## config.mk

```make
export PLATFORM = asap7
export DESIGN_NAME = branch_ctrl
export DESIGN_NICKNAME = d
export VERILOG_FILES = /design/src/rtl/branch_ctrl_pkg.sv /design/src/rtl/branch_ctrl_cmp.sv /design/src/rtl/branch_ctrl.sv
export SDC_FILE = /design/constraint.sdc
export NUM_CORES = 1
export LEC_CHECK = 0
export BUFFER_PORTS_ARGS = -buffer_cell BUFx2_ASAP7_75t_R
export CORE_ASPECT_RATIO = 1.75
export CORE_MARGIN = 1
export CORE_UTILIZATION = 52
export CORNER = BC
export DETAILED_ROUTE_END_ITERATION = 7
export PLACE_DENSITY_LB_ADDON = 0.2
export SKIP_CTS_REPAIR_TIMING = 1
export SLEW_MARGIN = 15
export SYNTH_ARGS = -nofsm -noshare
export SYNTH_HDL_FRONTEND = slang
export SYNTH_SLANG_ARGS = --single-unit
```

## constraint.sdc

```tcl
# times in ps, capacitances in fF
create_clock -name clk -period 330 [get_ports clk]
set_input_delay 16.5 -clock clk [delete_from_list [all_inputs] [get_ports clk]]
set_output_delay 16.5 -clock clk [all_outputs]
set_load 1 [all_outputs]
```

## src/rtl/branch_ctrl_pkg.sv

```systemverilog
// Shared definitions for the decode-stage branch controller: compare opcodes,
// FSM state encodings and opcode classification helpers.
package branch_ctrl_pkg;

  typedef enum logic [2:0] {
    CMP_BEQ  = 3'b000,
    CMP_BGTZ = 3'b001,
    CMP_BLEZ = 3'b010,
    CMP_BNE  = 3'b011,
    CMP_BGEZ = 3'b100,
    CMP_BLTZ = 3'b101,
    CMP_RSVD = 3'b110,
    CMP_NONE = 3'b111
  } cmp_op_e;

  typedef enum logic [1:0] {
    ST_IDLE  = 2'd0,
    ST_WAIT  = 2'd1,
    ST_FLUSH = 2'd2
  } br_state_e;

  // The reserved code behaves exactly like "no branch".
  function automatic logic is_branch(input logic [2:0] op);
    return !((op == CMP_NONE) || (op == CMP_RSVD));
  endfunction

  function automatic logic needs_rt(input logic [2:0] op);
    return (op == CMP_BEQ) || (op == CMP_BNE);
  endfunction

endpackage

```

## src/rtl/branch_ctrl_cmp.sv

```systemverilog
// Combinational branch condition evaluator: (op, rs, rt) -> taken.
// All single-operand compares are signed against zero.
module branch_ctrl_cmp
  import branch_ctrl_pkg::*;
(
  input  logic [2:0]  op_i,
  input  logic [31:0] rs_i,
  input  logic [31:0] rt_i,
  output logic        taken_o
);

  logic rs_zero;
  logic rs_neg;

  assign rs_zero = (rs_i == 32'd0);
  assign rs_neg  = rs_i[31];

  always_comb begin
    taken_o = 1'b0;
    case (op_i)
      CMP_BEQ:  taken_o = (rs_i == rt_i);
      CMP_BNE:  taken_o = (rs_i != rt_i);
      CMP_BGTZ: taken_o = !rs_neg && !rs_zero;
      CMP_BLEZ: taken_o = rs_neg || rs_zero;
      CMP_BGEZ: taken_o = !rs_neg;
      CMP_BLTZ: taken_o = rs_neg;
      default:  taken_o = 1'b0;
    endcase
  end

endmodule

```

## src/rtl/branch_ctrl.sv

```systemverilog
// Decode-stage branch controller: waits for forwarded operands, resolves the
// branch, drives PC select/target, link write, optional flush and statistics.
module branch_ctrl
  import branch_ctrl_pkg::*;
#(
  parameter int DELAY_SLOT = 1,
  parameter int CNT_W      = 32
) (
  input  logic             clk,
  input  logic             reset_n,
  input  logic [2:0]       CMP_Op_D,
  input  logic             Link_D,
  input  logic             RsReady_D,
  input  logic             RtReady_D,
  input  logic [31:0]      RsData_D,
  input  logic [31:0]      RtData_D,
  input  logic [31:0]      PC4_D,
  input  logic [15:0]      Imm16_D,
  input  logic             Hold_D,
  output logic             Stall_D,
  output logic             Taken_D,
  output logic [31:0]      Target_D,
  output logic             Flush_FD,
  output logic             LinkWe_D,
  output logic [31:0]      LinkData_D,
  output logic [CNT_W-1:0] BrCount,
  output logic [CNT_W-1:0] TakenCount,
  output logic [CNT_W-1:0] StallCount
);

  localparam bit               FLUSH_ON_TAKEN = (DELAY_SLOT == 0);
  localparam logic [CNT_W-1:0] CNT_ONE        = {{(CNT_W-1){1'b0}}, 1'b1};
  localparam logic [CNT_W-1:0] CNT_MAX        = {CNT_W{1'b1}};

  br_state_e        state_q, state_d;
  logic             present;
  logic             ops_ready;
  logic             cmp_taken;
  logic             resolve;
  logic [CNT_W-1:0] br_cnt_q, br_cnt_d;
  logic [CNT_W-1:0] tk_cnt_q, tk_cnt_d;
  logic [CNT_W-1:0] st_cnt_q, st_cnt_d;

  assign present   = is_branch(CMP_Op_D);
  assign ops_ready = RsReady_D && (!needs_rt(CMP_Op_D) || RtReady_D);

  branch_ctrl_cmp u_cmp (
    .op_i    (CMP_Op_D),
    .rs_i    (RsData_D),
    .rt_i    (RtData_D),
    .taken_o (cmp_taken)
  );

  assign Target_D   = PC4_D + {{14{Imm16_D[15]}}, Imm16_D, 2'b00};
  assign LinkData_D = PC4_D + 32'd4;

  always_ff @(posedge clk or negedge reset_n) begin
    if (!reset_n) begin
      state_q  <= ST_IDLE;
      br_cnt_q <= '0;
      tk_cnt_q <= '0;
      st_cnt_q <= '0;
    end else begin
      state_q  <= state_d;
      br_cnt_q <= br_cnt_d;
      tk_cnt_q <= tk_cnt_d;
      st_cnt_q <= st_cnt_d;
    end
  end

  always_comb begin
    state_d  = state_q;
    Stall_D  = 1'b0;
    resolve  = 1'b0;
    Flush_FD = 1'b0;
    case (state_q)
      ST_IDLE, ST_WAIT: begin
        Stall_D = present && !ops_ready;
        resolve = present && ops_ready && !Hold_D;
        if (!Hold_D) begin
          if (resolve)
            state_d = (cmp_taken && FLUSH_ON_TAKEN) ? ST_FLUSH : ST_IDLE;
          else if (Stall_D)
            state_d = ST_WAIT;
          else
            state_d = ST_IDLE;
        end
      end
      // The instruction now in D sits in the shadow of a taken branch.
      ST_FLUSH: begin
        Flush_FD = 1'b1;
        if (!Hold_D) state_d = ST_IDLE;
      end
      default: state_d = ST_IDLE;
    endcase
    // Combinational outputs must be quiet while reset is held, even mid-WAIT.
    if (!reset_n) begin
      Stall_D  = 1'b0;
      resolve  = 1'b0;
      Flush_FD = 1'b0;
    end
    Taken_D  = resolve && cmp_taken;
    LinkWe_D = resolve && Link_D;
  end

  always_comb begin
    br_cnt_d = br_cnt_q;
    tk_cnt_d = tk_cnt_q;
    st_cnt_d = st_cnt_q;
    if (resolve && (br_cnt_q != CNT_MAX))
      br_cnt_d = br_cnt_q + CNT_ONE;
    if (Taken_D && (tk_cnt_q != CNT_MAX))
      tk_cnt_d = tk_cnt_q + CNT_ONE;
    if (Stall_D && !Hold_D && (st_cnt_q != CNT_MAX))
      st_cnt_d = st_cnt_q + CNT_ONE;
  end

  assign BrCount    = br_cnt_q;
  assign TakenCount = tk_cnt_q;
  assign StallCount = st_cnt_q;

endmodule

```

# ---- Word level (Yosys, flattened, before mapping)
# Cells that the tools add are included.
dict set report word_totals {
  reg_bits 98
  output_inout_bits 164
  elab_cells 63
}
dict set report classes {
  n_addsub 5
  n_eq_ne 16
  muxes 12
  n_reduce_logical 26
}
# cell count
set op_table {}
lappend op_table {{$add A32 B1 Y32 const B} 3}
lappend op_table {{$ne A32 B32 Y1 const B} 3}
lappend op_table {{$add A32 B3 Y32 const B} 1}
lappend op_table {{$add A32 B32 Y32} 1}
lappend op_table {{$eq A32 B32 Y1} 1}
lappend op_table {{$logic_not A32 Y1} 1}
lappend op_table {{$ne A32 B32 Y1} 1}
lappend op_table {{$eq A3 B3 Y1 const B} 4}
lappend op_table {{$logic_and A1 B1 Y1} 11}
lappend op_table {{$mux W1} 8}
lappend op_table {{$eq A3 B2 Y1 const B} 2}
lappend op_table {{$logic_not A1 Y1} 6}
lappend op_table {{$pmux W1 S6} 1}
lappend op_table {{$logic_or A1 B1 Y1} 4}
lappend op_table {{$mux W2} 2}
lappend op_table {{$ne A2 B2 Y1 const B} 2}
lappend op_table {{$pmux W2 S2} 1}
lappend op_table {{$eq A3 B1 Y1 const B} 1}
lappend op_table {{$logic_not A3 Y1} 1}
lappend op_table {{$eq A2 B1 Y1 const B} 1}
lappend op_table {{$eq A2 B2 Y1 const B} 1}
lappend op_table {{$logic_not A2 Y1} 1}
lappend op_table {{$reduce_and A2 Y1} 1}
lappend op_table {{$reduce_or A2 Y1} 1}

# ---- Longest topological paths before layout
dict set report logic_depth {
  depth_word 11
  ltp_mapped 11
}

# ---- Cells and area by module
# A second synthesis with hierarchy kept.
dict set report unflattened {
  hier_cells 868
  hier_area_um2 118.798
}
# mod n_inst cells_per_inst area_each_um2
set modules_own_cells {}
lappend modules_own_cells {branch_ctrl 1 804 110.502}
lappend modules_own_cells {branch_ctrl_cmp 1 64 8.296}

# ---- Worst setup path before layout
# No wires, ideal clock.
dict set report synth_timing {
  kind {flip-flop to flip-flop}
  start {register tk_cnt_q[1], in the netlist TakenCount[1]}
  end {register tk_cnt_q[21], in the netlist TakenCount[21]}
  setup_time_ps 14.7
  t_arrival_ps 275.5
  slack_ps 39.8
  stages_incl_launch_ff 10
  n_path_buf 1
  path_cell_list {DFFASRHQNx1 > OR4x1 > OR5x1 > OR4x1 > OR4x1 > OR3x1 > BUFx6f > AND4x2 > NAND2x1 > XNOR2x2}
}
dict set report synth_via {
  elab_chain_len 2
  word_cells_on_any_way 3
}
# item line
set synth_rtl {}
lappend synth_rtl {{from (decl)} branch_ctrl.sv:41} ;# logic [CNT_W-1:0] tk_cnt_q, tk_cnt_d;
lappend synth_rtl {{from (signal assigned)} branch_ctrl.sv:66} ;# tk_cnt_q <= tk_cnt_d;
lappend synth_rtl {{parallel branches: the longest is 2 deep, another holds $add A32 B1 Y32} -}
# Parallel ways; which one is timed is not known.
# A chain may end at the register's enable or synchronous reset.

# ---- Final worst setup path
dict set report layout_timing {
  start {register tk_cnt_q[3], in the netlist TakenCount[3]}
  end {register tk_cnt_q[21], in the netlist TakenCount[21]}
}
# The elaborated chain is that of the path after synthesis.

==> metrics.txt <==
clk_skew=5.23 ps; worst-skew pair later-pin latency=51 ps; Buf/Inv on CP=1; die extent in x=13.4 um; share of post-route cells with drive strength above 1=46.8%; vias in the first global route=8,869; status=finished, final reports clean; M4 wire length=317 um; Core Region=225 sq um; Port Buffer Count=277; All-Layer GR Usage=10.8%; Worst-Margin Slew=168 ps; CTS root buf=BUFx4; WP data required=366 ps; slowest cell on the critical path=DFFASRHQNx1; cell mode on critical path=OR4x1; Vias/cell=6.61; worst-path cell chain=OR4x1 -> OR5x1 -> OR4x1 -> OR4x1 -> OR3x1 -> BUFx3 -> AND4x2 -> NAND2x1 -> XNOR2x2; H-tree levels=3; RSZ-0062 raised after global routing=false; Yosys warning count=1; r2r setup slk=8 ps; Max-Slew Margin vs Limit=47.5%; Routed WL per cell=1.92 um; maximum fanout along the worst path=19; drt first pass iters=4; Slew Limit Fails=0; # setup viols final=0; clock tree from TritonCTS=built; largest net degree at the start of global routing=97; startpoint types=flip-flop; Synth-to-Final Area Change=23.5%; sequential-to-total area share from yosys stat=30.6%; via count=9,151; max frequency=3100 MHz; post-route minimum period=322 ps; deepest clock path buffer count=2; first-pass GRT wire length=4190 um; pwr dens=10,100 mW/mm^2; Initial DRC Count=86; max capacitance violation total=0; Worst R2R Path Depth=9; Avg Inst Size Synth=0.135 sq um; Layout fillers=1,278; Unique masters post-synth=42; nets=1,355; fin cells=1,384; Fin. Hold Viols=0; Starting Density=53.0%; CTS Buf Count=9; routed wire length=2660 um; M3 wire length=1400 um; reg2reg end=TakenCount[21]; most common cell after layout, fill and taps aside=BUFx2; ANT cells=0; TNS Setup=0 ps; Cells after Synth=881; Clock Pin Slew Worst Setup and Hold Paths=27 ps; antenna-violating nets left=0; Worst R2R Start=TakenCount[3]; Max IR drop VDD=3.34 mV; Seq cells post-synth=96; HPWL Detailed=2250 um; Inst Count DP=1,365; most frequent cells in the layout=282 x BUFx2, 124 x INVx1, 117 x XNOR2x2, 96 x DFFASRHQNx1, 96 x TIEHIx1; CP arrival=358 ps; routed length on M2=828 um; critical path capture point type=flip-flop; global route total overflow=0; leakage power=91.8 nW; Post-Syn Area=119 sq um; GPL Wtd Cong=0.586; CP peak stage delay=53 ps; Tcrit/Tclk final=97.6%; CP top delay family=simple AND/OR/NAND/NOR gates; io pins=285; Cell Rows=73; Die ar.=296 sq um; Hold WC Path Type=in -> async; DRC violations left=0; clock sinks=96; Crit Path Class=reg -> reg; die height=22.0 um
==> Yosys cell counts (all sizes together) <==
master	instances	area [sq um]
XOR2	49	7.87
TIEHI	1	0.0437
AO31	1	0.233
NOR2	37	3.24
AND4	35	3.60
OA31	1	0.219
NAND3	2	0.452
OR5	15	1.75
OAI21	19	2.22
AO22	2	0.262
AO21	39	3.41
INV	124	5.42
FA	1	0.204
NOR3	3	0.481
AOI21	13	1.52
OA21	19	1.94
MAJ	9	1.18
DFFASRHQN	96	36.4
AND5	12	1.92
OR4	42	4.29
XNOR2	137	22.3
AO221	4	0.583
AND3	40	3.53
AO222	1	0.175
OR3	35	3.06
AO32	1	0.117
NAND2	26	2.27
AND2	47	4.17
AOI211	2	0.350
BUF	41	3.24
OR2	17	1.49
TIELO	1	0.0437
OA211	9	1.05
==> where the power goes <==
part	switching, mW	internal [mW]	leakage (nW)
Clock	0.156	0.0845	1.14
Sequential	0.0918	0.470	11.2
Combinational	0.300	0.376	79.4
Total	0.547	0.930	91.8
==> sequential cells by signal, indices dropped and copies added (netlist names) <==
name        cells
BrCount        32
StallCount     32
TakenCount     32
==> cells by family after synthesis <==
logic type | synth area share [%]
flops | 30.6
xor+xnor | 25.3
simple gates | 25.4
compound gates | 10.1
other cells | 0.0735
buf+inv | 7.28
fa+ha+maj | 1.16
==> worst register-to-register path: stages (launching register included) <==
cell and delay, ps:
DFFASRHQNx1 53, OR4x1 32, OR5x1 42, OR4x1 37, OR4x1 36, OR3x1 25
BUFx3 24, AND4x2 26, NAND2x1 9, XNOR2x2 25
==> layer usage <==
metal	vias to the layer above	part of all wire, %	global-route usage, %
M7	-	0	0
M6	0	0	0
M5	0	4.3	3.30
M4	130	12	5.13
M3	560	53	23.9
M2	4947	31	20.3
M1	3514	-	-
==> worst max path at each step <==
| stage | startpoint | endpoint | slack, ps | depth (start not counted) |
|---|---|---|---|---|
| floorplan | TakenCount[1] | TakenCount[21] | 40 | 9 |
| global placement | TakenCount[2] | TakenCount[21] | 21 | 9 |
| detailed placement | TakenCount[3] | TakenCount[21] | 16 | 9 |
| CTS | TakenCount[3] | TakenCount[21] | 12 | 9 |
| global route | TakenCount[3] | TakenCount[21] | 6 | 9 |
| finish | TakenCount[3] | TakenCount[21] | 8 | 9 |
==> layout make-up <==
type                    instances  area [sq um]  share of cell area [%]
multi-input cells             618          73.8                    50.2
flip-flops and latches         96          36.4                    24.8
repair buffers                287          21.1                    14.3
inverters                     124          5.42                    3.69
well taps                     146          4.26                    2.90
tie cells                      97          4.24                    2.89
clock buffers                  11          1.06                   0.724
clock inverters                 5         0.685                   0.466
==> through the flow <==
| stage | instance area [sq um] | power, mW | utilization (%) | hold slack [ps] | worst slack [ps] |
|---|---|---|---|---|---|
| after floorplan | 123 | 1.02 | - | -0.403 | 39.8 |
| after CTS | 147 | 1.48 | 65.4 | -6.53 | 12.0 |
| after detailed placement | 145 | 1.25 | 64.6 | 33.0 | 15.6 |
| after global routing | 147 | 1.53 | 65.5 | 3.87 | 5.51 |
| final | 147 | 1.48 | 65.5 | 0.859 | 7.80 |
| after global placement | 145 | 1.25 | 64.6 | 33.0 | 20.8 |
Note: power is estimated with default switching activity, not from simulation.
